--- src/rtl/onn_phase_ctrl.sv ---
// Trigger sequencer for the ONN phase-register bank: re -> drop -> periodic state checks,
// ending in convergence (a run of quiet checks) or timeout. All outputs are registered.
module onn_phase_ctrl #(
  parameter int N_NEURONS     = 15,
  parameter int CHECK_PERIOD  = 16,
  parameter int SAMPLE_DLY    = 2,
  parameter int STABLE_CHECKS = 2,
  parameter int MAX_ITER      = 255,
  parameter int ITER_W        = 8
) (
  input  logic                 clk,
  input  logic                 rst_n,
  input  logic                 start,
  input  logic                 abort,
  input  logic [N_NEURONS-1:0] state_changed,
  output logic                 re,
  output logic                 drop,
  output logic                 state_cheak,
  output logic                 busy,
  output logic                 done,
  output logic                 converged,
  output logic                 timeout,
  output logic [ITER_W-1:0]    iter_count
);

  typedef enum logic [2:0] {IDLE, RE_HI, GAP, DROP_HI, SETTLE, CHK_HI, SAMPLE, DONE} state_t;

  localparam int CNT_MAX = (CHECK_PERIOD > SAMPLE_DLY) ? CHECK_PERIOD : SAMPLE_DLY;
  localparam int CNT_W   = $clog2(CNT_MAX + 1);
  localparam int STB_W   = $clog2(STABLE_CHECKS + 1);
  localparam logic [CNT_W-1:0]  SETTLE_LAST = CNT_W'(CHECK_PERIOD - 1);
  // CHK_HI is the first of the SAMPLE_DLY cycles, so SAMPLE itself lasts SAMPLE_DLY-1
  localparam logic [CNT_W-1:0]  SAMPLE_LAST = CNT_W'(SAMPLE_DLY - 2);
  localparam logic [STB_W-1:0]  STB_DONE    = STB_W'(STABLE_CHECKS);
  localparam logic [ITER_W-1:0] ITER_DONE   = ITER_W'(MAX_ITER);

  state_t            state, state_nxt;
  logic [CNT_W-1:0]  cnt;
  logic [STB_W-1:0]  stable_cnt, stable_nxt, stable_inc;
  logic [ITER_W-1:0] iter_nxt, iter_inc;
  logic              done_nxt, conv_nxt, tmo_nxt;

  always_comb begin
    state_nxt  = state;
    stable_nxt = stable_cnt;
    iter_nxt   = iter_count;
    done_nxt   = done;
    conv_nxt   = converged;
    tmo_nxt    = timeout;
    iter_inc   = (iter_count == '1) ? iter_count : iter_count + 1'b1;
    stable_inc = (|state_changed) ? '0 : stable_cnt + 1'b1;

    case (state)
      IDLE: begin
        if (start) begin
          state_nxt  = RE_HI;
          stable_nxt = '0;
          iter_nxt   = '0;
          done_nxt   = 1'b0;
          conv_nxt   = 1'b0;
          tmo_nxt    = 1'b0;
        end
      end
      RE_HI:   state_nxt = GAP;
      GAP:     state_nxt = DROP_HI;
      DROP_HI: state_nxt = SETTLE;
      SETTLE:  if (cnt == SETTLE_LAST) state_nxt = CHK_HI;
      CHK_HI:  state_nxt = SAMPLE;
      SAMPLE: begin
        if (cnt == SAMPLE_LAST) begin
          iter_nxt   = iter_inc;
          stable_nxt = stable_inc;
          // convergence wins when it coincides with the iteration limit
          if (stable_inc == STB_DONE) begin
            state_nxt = DONE;
            done_nxt  = 1'b1;
            conv_nxt  = 1'b1;
          end else if (iter_inc == ITER_DONE) begin
            state_nxt = DONE;
            done_nxt  = 1'b1;
            tmo_nxt   = 1'b1;
          end else begin
            state_nxt = SETTLE;
          end
        end
      end
      DONE:    state_nxt = IDLE;
      default: state_nxt = IDLE;
    endcase

    if (abort && (state != IDLE)) begin
      state_nxt  = IDLE;
      stable_nxt = stable_cnt;
      iter_nxt   = iter_count;
      done_nxt   = 1'b0;
      conv_nxt   = 1'b0;
      tmo_nxt    = 1'b0;
    end
  end

  always_ff @(posedge clk or negedge rst_n) begin
    if (!rst_n) begin
      state       <= IDLE;
      cnt         <= '0;
      stable_cnt  <= '0;
      iter_count  <= '0;
      re          <= 1'b0;
      drop        <= 1'b0;
      state_cheak <= 1'b0;
      busy        <= 1'b0;
      done        <= 1'b0;
      converged   <= 1'b0;
      timeout     <= 1'b0;
    end else begin
      state      <= state_nxt;
      stable_cnt <= stable_nxt;
      iter_count <= iter_nxt;
      done       <= done_nxt;
      converged  <= conv_nxt;
      timeout    <= tmo_nxt;
      if ((state_nxt == state) && ((state == SETTLE) || (state == SAMPLE)))
        cnt <= cnt + 1'b1;
      else
        cnt <= '0;
      // outputs decoded from the next state so each trigger is a clean registered level
      re          <= (state_nxt == RE_HI);
      drop        <= (state_nxt == DROP_HI);
      state_cheak <= (state_nxt == CHK_HI);
      busy        <= (state_nxt != IDLE) && (state_nxt != DONE);
    end
  end

endmodule

--- config.mk ---
export PLATFORM = ihp-sg13g2
export DESIGN_NAME = onn_phase_ctrl
export DESIGN_NICKNAME = d
export VERILOG_FILES = /design/src/rtl/onn_phase_ctrl.sv
export SDC_FILE = /design/constraint.sdc
export NUM_CORES = 1
export LEC_CHECK = 0
export ABC_AREA = 1
export BUFFER_PORTS_ARGS = -buffer_cell sg13g2_buf_2
export CORE_MARGIN = 20
export CORE_UTILIZATION = 43
export CTS_CLUSTER_SIZE = 7
export DETAILED_ROUTE_END_ITERATION = 12
export PLACE_DENSITY = 0.69
export SLEW_MARGIN = 15
export SYNTH_ARGS = -nofsm -noshare
export SYNTH_HDL_FRONTEND = slang
export SYNTH_SLANG_ARGS = --single-unit
--- constraint.sdc ---
create_clock -name clk -period 1.35 [get_ports clk]
set_input_delay 0.135 -clock clk [delete_from_list [all_inputs] [get_ports clk]]
set_output_delay 0.135 -clock clk [all_outputs]
set_load 0.05 [all_outputs]
--- ihp-sg13g2_excerpts/config.mk ---
# Some lines of ihp-sg13g2/config.mk
# The design's config.mk overrides what is set with ?=.
export DONT_USE_CELLS += \
sg13g2_lgcp_1 \
sg13g2_sighold \
sg13g2_slgcp_1 \
sg13g2_dfrbp_2
export IO_PLACER_V ?= Metal2
export IO_PLACER_H ?= Metal3
export CORE_MARGIN ?= 17.5
export PLACE_DENSITY ?= 0.65
export MIN_ROUTING_LAYER    ?= Metal2
export MAX_ROUTING_LAYER    ?= Metal5
--- ihp-sg13g2_excerpts/tech.lef ---
# Some lines of ihp-sg13g2/lef/sg13g2_tech.lef
LAYER Metal2
  TYPE ROUTING ;
  DIRECTION VERTICAL ;
  PITCH 0.48 ;
  WIDTH 0.20 ;
END Metal2
LAYER Metal3
  TYPE ROUTING ;
  DIRECTION HORIZONTAL ;
  PITCH 0.42 ;
  WIDTH 0.20 ;
END Metal3
LAYER Metal4
  TYPE ROUTING ;
  DIRECTION VERTICAL ;
  PITCH 0.48 ;
  WIDTH 0.20 ;
END Metal4
LAYER Metal5
  TYPE ROUTING ;
  DIRECTION HORIZONTAL ;
  PITCH 0.42 ;
  WIDTH 0.20 ;
END Metal5
# Some lines of ihp-sg13g2/lef/sg13g2_stdcell.lef
SITE CoreSite
  CLASS CORE ;
  SIZE 0.48 BY 3.78 ;
END CoreSite
--- ihp-sg13g2_excerpts/setRC.tcl ---
# Some lines of ihp-sg13g2/setRC.tcl
# Resistance in kohm and capacitance in pF, per um of wire. Final timing uses extracted values instead.
set_layer_rc -layer Metal2 -resistance 2.53519E-03 -capacitance 1.69121E-04
set_layer_rc -layer Metal3 -resistance 1.54329E-03 -capacitance 1.82832E-04
set_layer_rc -layer Metal4 -resistance 6.31424E-04 -capacitance 1.66454E-04
set_layer_rc -layer Metal5 -resistance 6.84051E-04 -capacitance 8.57431E-05
set_wire_rc -signal -resistance 2.07259E-03 -capacitance 1.73072E-04
set_wire_rc -clock -resistance 2.48603E-03 -capacitance 1.44812E-04
--- ihp-sg13g2_excerpts/cells.lib ---
/* Excerpt of the cell library that the flow read, with its values unchanged. Cells: for some kinds
   of gate, the type with the most total area after synthesis of the first run. Some cells of the
   worst setup path after layout of the first run are included. Some of that path's arcs have their
   delay table, in full. Further tables are examples, with their first few index points only.
   Everything else is left out. */
/* ihp-sg13g2/lib/sg13g2_stdcell_typ_1p20V_25C.lib */
library (sg13g2_stdcell_typ_1p20V_25C) {
  delay_model : table_lookup;
  capacitive_load_unit (1,pf);
  leakage_power_unit : "1pW";
  time_unit : "1ns";
  voltage_unit : "1V";
  input_threshold_pct_fall : 50;
  input_threshold_pct_rise : 50;
  nom_temperature : 25;
  nom_voltage : 1.2;
  output_threshold_pct_fall : 50;
  output_threshold_pct_rise : 50;
  slew_lower_threshold_pct_fall : 20;
  slew_lower_threshold_pct_rise : 20;
  slew_upper_threshold_pct_fall : 80;
  slew_upper_threshold_pct_rise : 80;
  operating_conditions (sg13g2_stdcell_typ_1p20V_25C) {
    process : 1;
    temperature : 25;
    voltage : 1.2;
  }
  power_lut_template (POWER_7x7ds1) {
    variable_1 : input_transition_time;
    variable_2 : total_output_net_capacitance;
  }
  lu_table_template (TIMING_DELAY_7x7ds1) {
    variable_1 : input_net_transition;
    variable_2 : total_output_net_capacitance;
  }
  power_lut_template (passive_POWER_7x1ds1) {
    variable_1 : input_transition_time;
  }
  cell (sg13g2_dfrbpq_1) {
    area : 48.9888;
    cell_leakage_power : 510.516;
    pin (Q) {
      direction : "output";
      function : "IQ";
    }
    pin (CLK) {
      direction : "input";
      capacitance : 0.00276968;
      internal_power () {
        rise_power (passive_POWER_7x1ds1) {
          index_1 ("0.0186, 0.0966");
          values ( \
            "0.0110468, 0.0106605" \
          );
        }
      }
    }
    pin (D) {
      direction : "input";
      capacitance : 0.00141962;
    }
    pin (RESET_B) {
      direction : "input";
      capacitance : 0.00508666;
    }
    ff (IQ,IQN) {
      clear : "RESET_B'";
      clocked_on : "CLK";
      next_state : "D";
    }
  }
  cell (sg13g2_inv_1) {
    area : 5.4432;
    cell_leakage_power : 63.0032;
    pin (Y) {
      direction : "output";
      function : "!(A)";
    }
    pin (A) {
      direction : "input";
      capacitance : 0.00286745;
    }
  }
  cell (sg13g2_nand2_2) {
    area : 10.8864;
    pin (Y) {
      direction : "output";
      function : "!(A*B)";
      timing () {
        related_pin : "A";
        timing_sense : negative_unate;
        timing_type : combinational;
        cell_rise (TIMING_DELAY_7x7ds1) {
          index_1 ("0.0186, 0.0966, 0.174, 0.3294, 0.6408, 1.263, 2.5074");
          index_2 ("0.001, 0.0468, 0.078, 0.1296, 0.216, 0.36, 0.6");
          values ( \
            "0.0204448, 0.0866931, 0.130066, 0.201709, 0.321519, 0.521535, 0.854174", \
            "0.0389719, 0.129352, 0.17423, 0.246253, 0.366263, 0.566894, 0.898911", \
            "0.0479238, 0.162963, 0.213153, 0.287989, 0.408361, 0.608127, 0.94122", \
            "0.0586559, 0.215349, 0.278572, 0.365618, 0.493871, 0.696396, 1.0294", \
            "0.0700427, 0.290943, 0.376267, 0.490198, 0.644725, 0.866484, 1.20814", \
            "0.0791267, 0.387389, 0.510154, 0.665455, 0.870482, 1.14542, 1.53377", \
            "0.0791996, 0.503868, 0.678895, 0.90381, 1.19155, 1.56492, 2.05927" \
          );
        }
      }
    }
    pin (A) {
      direction : "input";
      capacitance : 0.00559162;
    }
    pin (B) {
      direction : "input";
      capacitance : 0.00571313;
    }
  }
  cell (sg13g2_nor2_1) {
    area : 7.2576;
    cell_leakage_power : 82.9235;
    pin (Y) {
      direction : "output";
      function : "!(A+B)";
      internal_power () {
        related_pin : "B";
        rise_power (POWER_7x7ds1) {
          index_1 ("0.0186, 0.0966");
          index_2 ("0.001, 0.0234");
          values ( \
            "0.00214703, 0.00254861", \
            "0.00206685, 0.00230515" \
          );
        }
      }
    }
    pin (A) {
      direction : "input";
      capacitance : 0.00304068;
    }
    pin (B) {
      direction : "input";
      capacitance : 0.00291906;
    }
  }
  cell (sg13g2_nor3_2) {
    area : 16.3296;
    pin (Y) {
      direction : "output";
      function : "!(A+B+C)";
      timing () {
        related_pin : "C";
        timing_sense : negative_unate;
        timing_type : combinational;
        cell_rise (TIMING_DELAY_7x7ds1) {
          index_1 ("0.0186, 0.0966, 0.174, 0.3294, 0.6408, 1.263, 2.5074");
          index_2 ("0.001, 0.0468, 0.078, 0.1296, 0.216, 0.36, 0.6");
          values ( \
            "0.0462979, 0.253526, 0.390759, 0.617562, 0.997037, 1.62928, 2.68308", \
            "0.0695274, 0.282839, 0.420789, 0.648393, 1.02916, 1.66096, 2.71514", \
            "0.0837911, 0.313448, 0.451341, 0.678827, 1.05892, 1.69223, 2.74592", \
            "0.103388, 0.372808, 0.514885, 0.74282, 1.1224, 1.75539, 2.80949", \
            "0.131708, 0.469908, 0.631673, 0.872589, 1.25616, 1.88833, 2.94145", \
            "0.171893, 0.606864, 0.806901, 1.08925, 1.50625, 2.1514, 3.20189", \
            "0.229713, 0.794729, 1.05377, 1.40776, 1.91268, 2.63493, 3.73142" \
          );
        }
      }
    }
    pin (A) {
      direction : "input";
      capacitance : 0.00575969;
    }
    pin (B) {
      direction : "input";
      capacitance : 0.0057518;
    }
    pin (C) {
      direction : "input";
      capacitance : 0.00557185;
    }
  }
  cell (sg13g2_o21ai_1) {
    area : 9.072;
    cell_leakage_power : 126.64;
    pin (Y) {
      direction : "output";
      function : "!((A1+A2)*B1)";
    }
    pin (A1) {
      direction : "input";
      capacitance : 0.00337155;
    }
    pin (A2) {
      direction : "input";
      capacitance : 0.0033406;
    }
    pin (B1) {
      direction : "input";
      capacitance : 0.00320963;
    }
  }
}
=== After elaboration in Yosys (flattened, before gate mapping) ===
Index checks and enable logic that the tools add are counted.

* Word-level logic and storage cells: 84
* Bits of input ports: 19
* Output and inout port bits: 15
* Register bits: 25

* Equal/unequal tests: 24
* $add $sub $neg: 3
* Mux-type cells: 30
* Bitwise operators: 1
* Reduce and logical (&&, ||, !) cells: 15

{| class="wikitable"
|+ Operators by type and width
! operator !! count
|-
| $mux 8 || 3
|-
| $pmux 3 s8 || 1
|-
| $ne 3x3->1 const B || 6
|-
| $eq 8x8->1 const B || 2
|-
| $pmux 8 s2 || 1
|-
| $eq 3x3->1 const B || 5
|-
| $reduce_or 15->1 || 1
|-
| $mux 3 || 4
|-
| $reduce_and 4->1 || 3
|-
| $mux 1 || 11
|-
| $mux 2 || 5
|-
| $eq 3x2->1 const B || 3
|-
| $reduce_bool 3->1 || 3
|-
| $add 8x1->8 const B || 1
|-
| $eq 3x1->1 const B || 2
|-
| $pmux 1 s2 || 3
|-
| $add 5x1->5 const B || 1
|-
| $eq 5x4->1 const B || 1
|-
| $logic_not 5->1 || 1
|-
| $mux 5 || 1
|-
| $reduce_and 5->1 || 1
|-
| $ne 2x2->1 const B || 2
|-
| $ne 4x4->1 const B || 1
|-
| $pmux 2 s2 || 1
|-
| 8 further kinds || 10
|}

=== Longest topological paths before layout ===
Gate-level depths: netlist of the first run.

* Depth after elaboration: 11
* Mapped depth: 14
* Depth with buffers taken out: 14

=== Worst setup path before layout of the first run ===
OpenSTA, ideal clock, no wires.

* Path kind: register -> register
* From: register iter_count[0]
* To: register busy
* Required time: 1.231 ns
* Setup time: 0.119 ns
* Buffers on the path: 0
* Setup slack: -0.203 ns
* Cell stages (with the launch flop): 14
* Arrival time: 1.434 ns
* Cell sequence: dfrbpq_1 nand2_2 nor3_2 nand3_1 nor3_2 a21oi_1 nor2_2 nand2_2 nand2_2 nand3_1 nand2_1 nand2_2 nor2_2 nor2_2

* Longest elaborated chain between the ends: 10
* Elaborated cells between the ends (all ways): 12
* Classes of those cells: add/sub (1); eq/ne (3); mux (6); reduce/logical (2)

{| class="wikitable"
|+ RTL lines
! item !! line !! text
|-
| from (decl) || 23 || <nowiki>output logic [ITER_W-1:0] iter_count</nowiki>
|-
| from (signal assigned) || 117 || <nowiki>iter_count <= iter_nxt;</nowiki>
|-
| $add 8x1->8 or $eq 8x8->1 (tied branches) || 50 || <nowiki>iter_inc = (iter_count == '1) ? iter_count : iter_count + 1'b1;</nowiki>
|-
| $mux 8 * || 50 ||
|-
| $eq 8x8->1 * || 78 || <nowiki>end else if (iter_inc == ITER_DONE) begin</nowiki>
|-
| $mux 2 * || 78 ||
|-
| $mux 2 * || 74 || <nowiki>if (stable_inc == STB_DONE) begin</nowiki>
|-
| $mux 3 * || 70 || <nowiki>if (cnt == SAMPLE_LAST) begin</nowiki>
|-
| $pmux 3 s8 * || 53 || <nowiki>case (state)</nowiki>
|-
| $mux 3 * || 91 || <nowiki>if (abort && (state != IDLE)) begin</nowiki>
|-
| $ne 3x3->1 or $reduce_bool 3->1 (tied branches) || 129 || <nowiki>busy <= (state_nxt != IDLE) && (state_nxt != DONE);</nowiki>
|-
| $logic_and 1x1->1 * || 129 ||
|-
| to (signal assigned) || 129 ||
|-
| to (decl) || 19 || <nowiki>output logic busy,</nowiki>
|}

Mark *: on every way between the ends. The rest lies on a longest branch, timed or not.
A chain may end at the register's enable or synchronous reset.

=== Worst setup path in the final report of the first run ===
* From: register iter_count[2]
* To: register cnt[3]

* Longest elaborated chain between the ends: 11
* Elaborated cells between the ends (all ways): 12
* Classes of those cells: add/sub (1); eq/ne (3); mux (7); reduce/logical (1)

{| class="wikitable"
|+ RTL lines
! item !! line !! text
|-
| $add 8x1->8 or $eq 8x8->1 (tied branches) || 50 ||
|-
| $mux 8 * || 50 ||
|-
| $eq 8x8->1 * || 78 ||
|-
| $mux 2 * || 78 ||
|-
| $mux 2 * || 74 ||
|-
| $mux 3 * || 70 ||
|-
| $pmux 3 s8 * || 53 ||
|-
| $mux 3 * || 91 ||
|-
| $eq 3x3->1 * || 121 || <nowiki>if ((state_nxt == state) && ((state == SETTLE) || (state == SAMPLE)))</nowiki>
|-
| $logic_and 1x1->1 * || 121 ||
|-
| $mux 5 * || 121 ||
|-
| to (signal assigned) || 122 || <nowiki>cnt <= cnt + 1'b1;</nowiki>
|-
| to (decl) || 38 || <nowiki>logic [CNT_W-1:0] cnt;</nowiki>
|}

Marks and branches as above.

=== Cells and area after synthesis of the first run, for the excerpt's cell types ===
{| class="wikitable"
|+ Cells by type
! library cell !! count !! area of all instances (µm²)
|-
| dfrbpq_1 || 25 || 1224.7
|-
| nor2_1 || 18 || 130.6
|-
| o21ai_1 || 14 || 127.0
|-
| inv_1 || 23 || 125.2
|-
| nand2_2 || 6 || 65.3
|-
| nor3_2 || 3 || 49.0
|-
| types not in the excerpt (15) || 74 || 711.2
|-
| all cells || 163 || 2433.1
|}

=== Cell delays on the worst setup path of the routed design of the first run ===
Extracted parasitics: loads include the wires, and delays are computed at the effective capacitance, not at the whole load.

* Path kind: register -> register
* Clock arrival at the launching flip-flop: 0.1916 ns

{| class="wikitable"
|+ Arcs
! library cell !! timing arc !! edge in and out !! input wire delay (ns) !! input transition (ns) !! load capacitance (pF) !! arc delay (ns) !! arrival at the output (ns)
|-
| dfrbpq_2 || CLK to Q || rise to rise || 0.0000 || 0.0462 || 0.0143 || 0.2016 || 0.3932
|-
| nand3_1 || C to Y || rise to fall || 0.0001 || 0.0424 || 0.0102 || 0.1210 || 0.5143
|-
| nor3_2 || C to Y || fall to rise || 0.0001 || 0.1058 || 0.0103 || 0.1150 || 0.6294
|-
| nand4_1 || A to Y || rise to fall || 0.0001 || 0.1084 || 0.0111 || 0.1711 || 0.8005
|-
| nand2_1 || A to Y || fall to rise || 0.0001 || 0.1593 || 0.0066 || 0.0786 || 0.8792
|-
| nor2b_2 || B_N to Y || rise to rise || 0.0001 || 0.0607 || 0.0066 || 0.1157 || 0.9950
|-
| nand2_2 || B to Y || rise to fall || 0.0001 || 0.0523 || 0.0107 || 0.0660 || 1.0610
|-
| nand2_2 || A to Y || fall to rise || 0.0001 || 0.0473 || 0.0108 || 0.0432 || 1.1044
|-
| nand3_1 || A to Y || rise to fall || 0.0001 || 0.0390 || 0.0149 || 0.1368 || 1.2413
|-
| nand3_1 || A to Y || fall to rise || 0.0001 || 0.1483 || 0.0253 || 0.1607 || 1.4021
|-
| nor3_1 || A to Y || rise to fall || 0.0007 || 0.1370 || 0.0034 || 0.0769 || 1.4797
|}

* Arrival time: 1.4797 ns
* Required time: 1.4231 ns
* Setup slack: -0.0567 ns

==> impl_metrics.tcl, run 1 <==
set metrics [dict create \
    fmax_ghz 0.711 \
    synth-seq-cells 25 \
    grt_pass1_vias 1199 \
    maxCapViolations 0 \
    diodes 0 \
    core_um2 5380 \
    ys_top_cells_by_area "dfrbpq_1 (50%), nor2_1 (5.4%), o21ai_1 (5.2%)" \
    rr_startpoint "iter_count[2]" \
    grt_pass1_wl_mm 7.42 \
    die_h_um 115 \
    cts.sinks 25 \
    syn_avg_cell_area_um2 14.9 \
    worstPathRequired_ns 1.42 \
    slew_viol_final 0 \
    top_level_ports 34 \
    layout_min_cycle_time_ns 1.41 \
    ff2ff_setup_slack_ns -0.06 \
    path_class "reg -> reg" \
    ys_warn_count 1 \
    clk_pin_slew_ns 0.05 \
    synthFlopType "dfrbpq_1" \
    top_layer_used "Metal4" \
    grt_usage_pct 5.01 \
    postRouteAntennaNets 0 \
    numCtsBuffers 5 \
    final_util_pct 56.2 \
    syn_nets 182 \
    hp-class "in -> reg" \
    dp.cells 216 \
    clockBufferDepth 2 \
    min_from "abort" \
    setup_violations 9 \
    dr_total_vias 1272 \
    die_w_um 115 \
    drive_above_1_share_pct 31.6 \
    violations "setup timing" \
    outcome "complete, but fails checks" \
    grt_max_degree 9 \
    firstDrtPassIters 4 \
    drc_errors 0 \
    synth_area_um2 2430 \
    r2r_end "cnt[3]" \
    drv_fanout 0 \
    wl_metal3_mm 1.86 \
    cts_root_buf "buf_4" \
    worst_slack_ns -0.0567 \
    finalCritPeriodShare_pct 104 \
    mostFrequentLayoutCell "buf_2" \
    gp_congestion 0.522 \
    synth_cell_type_count 21 \
    cp_max_fo 5 \
    cp-start-kind "register" \
    ff2ff_path_depth 10 \
    h-tree-depth 2 \
    cts_tree "done" \
    port_buffers 33 \
    wl_metal2_mm 2.85 \
    nWellTaps 0 \
    grt_remaining_overflow 0 \
    synth.largest_area_cell "dfrbpq_1" \
    pre_cts_slack_ns -0.0366 \
    fin_worst_skew_ns 0.00614 \
    p_leak_nw 161 \
    hold_violations 0 \
    end_kind "register" \
    cp.arrival_ns 1.48 \
    vias_per_cell 5.65 \
    powerDensity_nw_per_um2 718 \
    drt-wirelength-per-cell_um 21.4 \
    ir_worst_vdd_uv 8390 \
    area_growth_pct 24.3 \
    drt-initial-drc-count 76 \
    hold_path_end "state[2]" \
    die-area_um2 13300 \
    max_slew_margin_pct 90.4 \
    worst_pin_slew_ns 0.241 \
    finalSetupTns_ns -0.354 \
    final_cell_mix "buf_2 (35), inv_1 (25), dfrbpq_1 (21), buf_1 (19)" \
    hpwl_mm 4.04 \
    synth_top_area_share_pct 50.3 \
    antenna_found_initial 0 \
    final-instance-count-excl-fill 225 \
    syn_inst 163 \
    clk_latency_ns 0.19 \
    hold_depth 2 \
    total_power_w 0.00217 \
    drt_wl_total_mm 4.81 \
    rows 19 \
    start_util_pct 45.2 \
    rsz0062_at_grt "true" \
    wl_metal4_um 94 \
    nets 243 \
    fillerInstances 308 \
    synth-seq-area-share_pct 50.3 \
]
## report_power, final
| group | internal, W | switching, W |
|---|---|---|
| clock | 0.000143 | 0.000157 |
| sequential | 0.00119 | 0.0000436 |
| combinational | 0.000202 | 0.000433 |
| total | 0.00154 | 0.000634 |
## repair_timing
| item | CTS | global route |
|---|---|---|
| setup buffers | 1 | 1 |
| endpoints found under the hold margin | 0 | 0 |
| gates resized for setup | 1 | 8 |
| gates cloned | 0 | 0 |
| pin swaps | 3 | 2 |
| setup endpoints to repair | 8 | 11 |
| hold buffers | 0 | 0 |
## metal layers
metal / track usage (%) / up-vias
Metal5: 0 / -
Metal4: 0 / 0
Metal3: 6.96 / 27
Metal2: 14.1 / 567
Metal1: - / 678
## cell families after synthesis
family | count (synthesis) | share of synthesized area [%]
DFF | 25 | 50.3
AOI/OAI and AO/OA | 28 | 11.0
buffers and inverters | 25 | 5.74
xor gates and xnor gates | 7 | 4.18
and+or+nand+nor | 78 | 28.8
## synth_stat cells, types with 3 or more instances
| cell type | number |
|---|---|
| o21ai_1 | 14 |
| a21oi_1 | 11 |
| nor4_1 | 4 |
| nor3_1 | 11 |
| nand3_1 | 7 |
| nor3_2 | 3 |
| nor2_2 | 5 |
| nand2_2 | 6 |
| dfrbpq_1 | 25 |
| nor2_1 | 18 |
| nand2_1 | 17 |
| xnor2_1 | 5 |
| inv_1 | 23 |
## worst max path at each step
stage                  start  endpoint  slack (ns)  cells past startpoint
4_1_cts        iter_count[2]    cnt[3]       -0.05                     12
2_1_floorplan  iter_count[0]      busy        -0.1                     13
5_1_grt        iter_count[2]    cnt[4]       -0.20                     11
3_5_place_dp   iter_count[2]    cnt[3]       -0.04                     12
6_report       iter_count[2]    cnt[3]       -0.06                     10
3_3_place_gp   iter_count[2]    cnt[4]        0.04                     11
## registers in the layout (all words and copies together), names as in the netlist
name / cells
stable_cnt: 2
iter_count: 8
done: 1
state_cheak: 1
converged: 1
timeout: 1
busy: 1
state: 3
re: 1
cnt: 5
drop: 1
## critical path, stage by stage (launching register included)
cell	delay (ns)
dfrbpq_2	0.20
nand3_1	0.12
nor3_2	0.11
nand4_1	0.17
nand2_1	0.08
nor2b_2	0.12
nand2_2	0.07
nand2_2	0.04
nand3_1	0.14
nand3_1	0.16
nor3_1	0.08
## cell type report
class                      count  area [µm²]  area share, %
clock inverter                 3        16.3          0.540
multi-input combinational    113        1110           36.6
timing repair buffer          54         455           15.1
inverter                      25         142           4.68
clock buffer                   5        72.6           2.40
sequential                    25        1230           40.7
## per-stage QoR
| step | hold WS (ns) | cell area [µm²] |
|---|---|---|
| global placement | 0.279 | 2890 |
| CTS | 0.0962 | 2980 |
| global route | 0.0932 | 3020 |
| finish | 0.108 | 3020 |
| floorplan | 0.199 | 2440 |
| detailed placement | 0.286 | 2890 |
Note: power is estimated with default switching activity, not from simulation.
==> inputs of run 2 (changes only) <==
--- a/config.mk
+++ b/config.mk
@@ -12,6 +12,7 @@
 export CTS_CLUSTER_SIZE = 7
 export DETAILED_ROUTE_END_ITERATION = 12
 export PLACE_DENSITY = 0.69
+export RECOVER_POWER = 25
 export SLEW_MARGIN = 15
 export SYNTH_ARGS = -nofsm -noshare
 export SYNTH_HDL_FRONTEND = slang
==> run 2 against run 1 <==
Net effect: the run still ends with setup timing unresolved; count of clock-buffer cells in the layout is the same; clock skew unchanged; total power hardly changed; register-to-register slack is essentially flat; combinational power about the same; via count unchanged; global-route usage did not move; final cell count unchanged; non-clock buffer count unchanged; clock power barely moved; worst setup slack lost 0.00079 ns; die area unchanged.
==> impl_metrics.tcl, run 2 (synthesized netlist as in run 1, its figures left out) <==
set metrics [dict create \
    min_from "abort" \
    clk_pin_slew_ns 0.05 \
    grt_pass1_vias 1199 \
    powerDensity_nw_per_um2 718 \
    p_leak_nw 161 \
    swShare_pct 29.2 \
    start_util_pct 45.2 \
    h-tree-depth 2 \
    max_slew_margin_pct 90.4 \
    cts_root_buf "buf_4" \
    r2r_end "cnt[4]" \
    rows 19 \
    hold_path_end "state[2]" \
    final_area_um2 3020 \
    cts_hold_buffers 0 \
    final-instance-count-excl-fill 225 \
    top_level_ports 34 \
    numCtsBuffers 5 \
    cpPeakStageDelay_ns 0.20 \
    dp.cells 216 \
    hold_violations 0 \
    worstPathRequired_ns 1.42 \
    grt_remaining_overflow 0 \
    cp-start-kind "register" \
    drt_wl_total_mm 4.80 \
    slew_viol_final 0 \
    top_register "iter_count" \
    clockBufferDepth 2 \
    clkPwrFrac_pct 13.8 \
    ff2ff_path_depth 10 \
    drc_errors 0 \
    hold-worst-slack_ns 0.109 \
    p_int_w 0.00154 \
    finalSetupTns_ns -0.355 \
    path_class "reg -> reg" \
    vias_per_cell 5.65 \
    nWellTaps 0 \
    top_regs "iter_count (8), cnt (5), state (3)" \
    end_kind "register" \
    violations "setup timing" \
    die-area_um2 13300 \
    hold_depth 2 \
    drt-initial-drc-count 77 \
    critical_path.startpoint "iter_count[2]" \
    hp-class "in -> reg" \
    diodes 0 \
    slowest_stage "dfrbpq_2" \
    die_w_um 115 \
    largest_reg_flops 8 \
    port_buffers 33 \
    maxCapViolations 0 \
    worst_pin_slew_ns 0.241 \
    grt_max_degree 9 \
    fmax_ghz 0.710 \
    drv_fanout 0 \
    wl_metal4_um 94 \
    clk_latency_ns 0.19 \
    fin_worst_skew_ns 0.00614 \
    dpl_cell_area_um2 2890 \
    core_um2 5380 \
    path_cells "nand3_1 > nor3_2 > nand4_1 > nand2_1 > nor2b_2 > nand2_2 > nand2_2 > nand3_1 > nand3_1 > nor3_1" \
    layout_min_cycle_time_ns 1.41 \
    drive_above_1_share_pct 31.1 \
    grt_usage_pct 5.01 \
    worst_slack_ns -0.0575 \
    drt-wirelength-per-cell_um 21.3 \
    cts_tree "done" \
    gp_congestion 0.522 \
    pwr-share-seq_pct 56.9 \
    ir_worst_vdd_uv 8380 \
    dr_total_vias 1272 \
    crit_buf_inv 0 \
    wl_metal2_mm 2.85 \
    total_power_w 0.00217 \
    setup_violations 9 \
    nets 243 \
    ff2ff_setup_slack_ns -0.06 \
    grt_pass1_wl_mm 7.42 \
    rr_startpoint "iter_count[2]" \
    outcome "complete, but fails checks" \
    area_growth_pct 24.2 \
    crit_family "simple AND/OR/NAND/NOR gates" \
    antenna_found_initial 0 \
    comb_power_share_pct 29.2 \
    switchingPower_w 0.000634 \
    hpwl_mm 4.04 \
    rsz0062_at_grt "true" \
    postRouteAntennaNets 0 \
    cp_max_fo 5 \
    cp_common_cell "nand3_1" \
    final_cell_mix "buf_2 (34), inv_1 (25), dfrbpq_1 (21), buf_1 (20)" \
    firstDrtPassIters 4 \
    cts.sinks 25 \
    cp.arrival_ns 1.48 \
    mostFrequentLayoutCell "buf_2" \
    die_h_um 115 \
    wl_metal3_mm 1.86 \
    finalCritPeriodShare_pct 104 \
]
-- run 2: cell count changes in the layout (fill, tap and decap cells not counted) --
cell / previous run / this run
buf_2: 35 / 34
buf_1: 19 / 20
-- run 2: layer usage --
layer / track usage, % / up-vias / part of all wire (%)
Metal1: - / 679 / -
Metal5: 0 / - / 0
Metal4: 0 / 0 / 2.0
Metal2: 14.1 / 566 / 59
Metal3: 6.96 / 27 / 39
-- run 2: per-stage QoR --
step / util (%) / setup slack [ns]
finish: 56.2 / -0.0575
floorplan: - / -0.0992
CTS: 55.4 / -0.0541
global route: 56.2 / -0.199
detailed placement: 53.7 / -0.0366
global placement: 53.7 / 0.0385
-- run 2: worst max path at each step --
| stage | cells after the start | end |
|---|---|---|
| after floorplan | 13 | busy |
| after global routing | 11 | cnt[4] |
| after global placement | 11 | cnt[4] |
| final | 10 | cnt[4] |
| after detailed placement | 12 | cnt[3] |
| after CTS | 12 | cnt[3] |
-- run 2: what timing repair did --
item | 4_1_cts | 5_1_grt
setup buffers | 1 | 1
endpoints found under the setup margin | 8 | 11
pin swaps | 3 | 2
resized for setup | 1 | 8
-- run 2: area by class of cell --
cell class                 count  area (µm²)
fill                         308        2360
timing repair buffer          54         454
sequential                    25        1230
clock inverter                 3        16.3
multi-input combinational    113        1110
clock buffer                   5        72.6
inverter                      25         142
-- run 2: power by group through the flow --
stage / clock network, W / logic [W] / registers, W
after detailed placement: 0 / 0.000629 / 0.00125
after CTS: 0.000312 / 0.000630 / 0.00124
after global routing: 0.000340 / 0.000693 / 0.00124
after global placement: 0 / 0.000608 / 0.00124
final: 0.000301 / 0.000635 / 0.00124
after floorplan: 0 / 0.000303 / 0.00138
==> inputs of run 3 (changes only) <==
--- a/config.mk
+++ b/config.mk
@@ -11,7 +11,7 @@
 export CORE_UTILIZATION = 43
 export CTS_CLUSTER_SIZE = 7
 export DETAILED_ROUTE_END_ITERATION = 12
-export PLACE_DENSITY = 0.69
+export PLACE_DENSITY = 0.67
 export RECOVER_POWER = 25
 export SLEW_MARGIN = 15
 export SYNTH_ARGS = -nofsm -noshare
==> constraint.sdc (replaced) <==
create_clock -name clk -period 1.42 [get_ports clk]
set_input_delay 0.142 -clock clk [delete_from_list [all_inputs] [get_ports clk]]
set_output_delay 0.142 -clock clk [all_outputs]
set_load 0.05 [all_outputs]
==> run 3 against run 2 <==
Net effect: the flow still finishes with violations (setup timing); sequential power shrank 5%; final area shrank 0.30%; count of clock-buffer cells in the layout is the same; utilization shrank 0.17 points; clock skew is essentially flat; largest cell class unchanged.
==> impl_metrics.tcl, run 3 (synthesized netlist as in run 1, its figures left out) <==
set metrics [dict create \
    outcome "complete, but fails checks" \
    violations "setup timing" \
    drt_wl_total_mm 4.74 \
    cts_tree "done" \
    grt_usage_pct 5.10 \
    swShare_pct 29.5 \
    port_buffers 33 \
    nWellTaps 0 \
    drt-initial-drc-count 53 \
    area_growth_pct 23.9 \
    antenna_found_initial 0 \
    vias_per_cell 5.63 \
    fin_worst_skew_ns 0.00635 \
    p_leak_nw 161 \
    finalSetupTns_ns -0.0277 \
    cp_max_fo 5 \
    rsz0062_at_grt "true" \
    path_class "reg -> reg" \
    switchingPower_w 0.000613 \
    gp_congestion 0.516 \
    core_um2 5380 \
    die_w_um 115 \
    pwr-share-seq_pct 56.7 \
    postRouteAntennaNets 0 \
    final_util_pct 56.0 \
    hold-worst-slack_ns 0.103 \
    cp-start-kind "register" \
    rows 19 \
    path_cells "nand2_2 > nor3_2 > nand3_1 > nor3_2 > a21oi_2 > nor2_2 > nand2_2 > nand2_2 > nand3_1 > nand3_1 > nor3_1" \
    top_register "iter_count" \
    finalCritPeriodShare_pct 101 \
    nets 243 \
    comb_power_share_pct 29.3 \
    final_cell_mix "buf_2 (33), inv_1 (25), dfrbpq_1 (21), buf_1 (21)" \
    seqCellArea_um2 1230 \
    layout_min_cycle_time_ns 1.43 \
    numCtsBuffers 5 \
    powerDensity_nw_per_um2 689 \
    diodes 0 \
    mostFrequentLayoutCell "buf_2" \
    die_h_um 115 \
    p_int_w 0.00146 \
    drc_errors 0 \
    top_level_ports 34 \
    die-area_um2 13300 \
    max_slew_margin_pct 89.8 \
    hold_violations 0 \
    start_util_pct 45.2 \
    cts.sinks 25 \
    top_regs "iter_count (8), cnt (5), state (3)" \
    slowest_stage "dfrbpq_2" \
    fillerInstances 312 \
    slew_viol_final 0 \
    clkPwrFrac_pct 14.0 \
    largest_reg_flops 8 \
    grt_max_degree 9 \
    cpPeakStageDelay_ns 0.21 \
    worst_pin_slew_ns 0.257 \
    clk_latency_ns 0.20 \
    drt-wirelength-per-cell_um 21.1 \
    hpwl_mm 3.82 \
    worst_slack_ns -0.0145 \
    setup_violations 2 \
    h-tree-depth 2 \
    firstDrtPassIters 4 \
    fmax_ghz 0.697 \
    hp-class "in -> reg" \
    clockBufferDepth 2 \
    grt_pass1_wl_mm 7.62 \
    crit_buf_inv 0 \
    dr_total_vias 1266 \
    end_kind "register" \
    multi_input_area_um2 1100 \
    worstPathRequired_ns 1.49 \
    cts_root_buf "buf_4" \
    crit_family "simple AND/OR/NAND/NOR gates" \
    drive_above_1_share_pct 30.2 \
    grt_pass1_vias 1279 \
    clk_pin_slew_ns 0.05 \
    ir_worst_vdd_uv 8020 \
    cp.arrival_ns 1.51 \
    grt_remaining_overflow 0 \
    drv_fanout 0 \
    maxCapViolations 0 \
]
## run 3: changes by cell type in the layout (fill, tap and decap cells not counted)
cell     change
buf_1        +1
buf_2        -1
nand2_1      +1
nand2_2      -1
nor2_1       +1
nor2_2       -1
nor2b_1      -1
nor2b_2      +1
nor3_1       -1
nor3_2       +1
nor4_1       +1
nor4_2       -1
## run 3: stage by stage
| stage | total power [W] | setup WS [ns] | instance area [µm²] | cells |
|---|---|---|---|---|
| after floorplan | 0.00160 | -0.0292 | 2440 | 163 |
| after global placement | 0.00176 | 0.0454 | 2830 | 209 |
| after detailed placement | 0.00178 | -0.00695 | 2830 | 209 |
| after CTS | 0.00208 | -0.0241 | 2980 | 223 |
| after global routing | 0.00218 | -0.112 | 3010 | 225 |
| final | 0.00208 | -0.0145 | 3010 | 225 |
## run 3: worst paths after layout
path,start,to,slack [ns],cells past startpoint
worst max-delay path,iter_count[1],cnt[4],-0.01,11
worst min-delay path,abort,state[2],0.10,2
worst max register to register,iter_count[1],cnt[4],-0.01,11
worst min register to register,converged,converged,0.31,2
max in group asynchronous,rst_n,state_cheak,0.78,3
min in group asynchronous,rst_n,cnt[2],0.26,1
## run 3: routing by layer
layer	vias up	GRT usage, %	routed length (µm)
Metal5	-	0	0
Metal4	0	0	110
Metal2	565	13.9	2730
Metal1	677	-	-
Metal3	24	7.35	1900
## run 3: cell type report
| cell class | count | area share [%] |
|---|---|---|
| clock buffer | 5 | 2.41 |
| clock inverter | 3 | 0.542 |
| inverter | 25 | 4.70 |
| multi-input combinational | 113 | 36.5 |
| sequential | 25 | 40.9 |
| timing repair buffer | 54 | 15.0 |
## run 3: power groups by stage
stage          Combinational (W)  Clock, W  Sequential [W]
2_1_floorplan           0.000289         0         0.00131
3_3_place_gp            0.000572         0         0.00119
3_5_place_dp            0.000591         0         0.00119
4_1_cts                 0.000601  0.000301         0.00118
5_1_grt                 0.000671  0.000328         0.00118
6_report                0.000608  0.000291         0.00118
## run 3: worst register-to-register path: stages (launching register included)
cell,delay (ns)
dfrbpq_2,0.21
nand2_2,0.06
nor3_2,0.09
nand3_1,0.14
nor3_2,0.16
a21oi_2,0.06
nor2_2,0.07
nand2_2,0.06
nand2_2,0.04
nand3_1,0.15
nand3_1,0.18
nor3_1,0.08
## run 3: what timing repair did
action	4_1_cts	5_1_grt
pin swaps	9	11
hold buffers	0	0
setup endpoints to repair	7	11
gates resized for setup	3	5
setup buffers	6	2
cloned	0	0
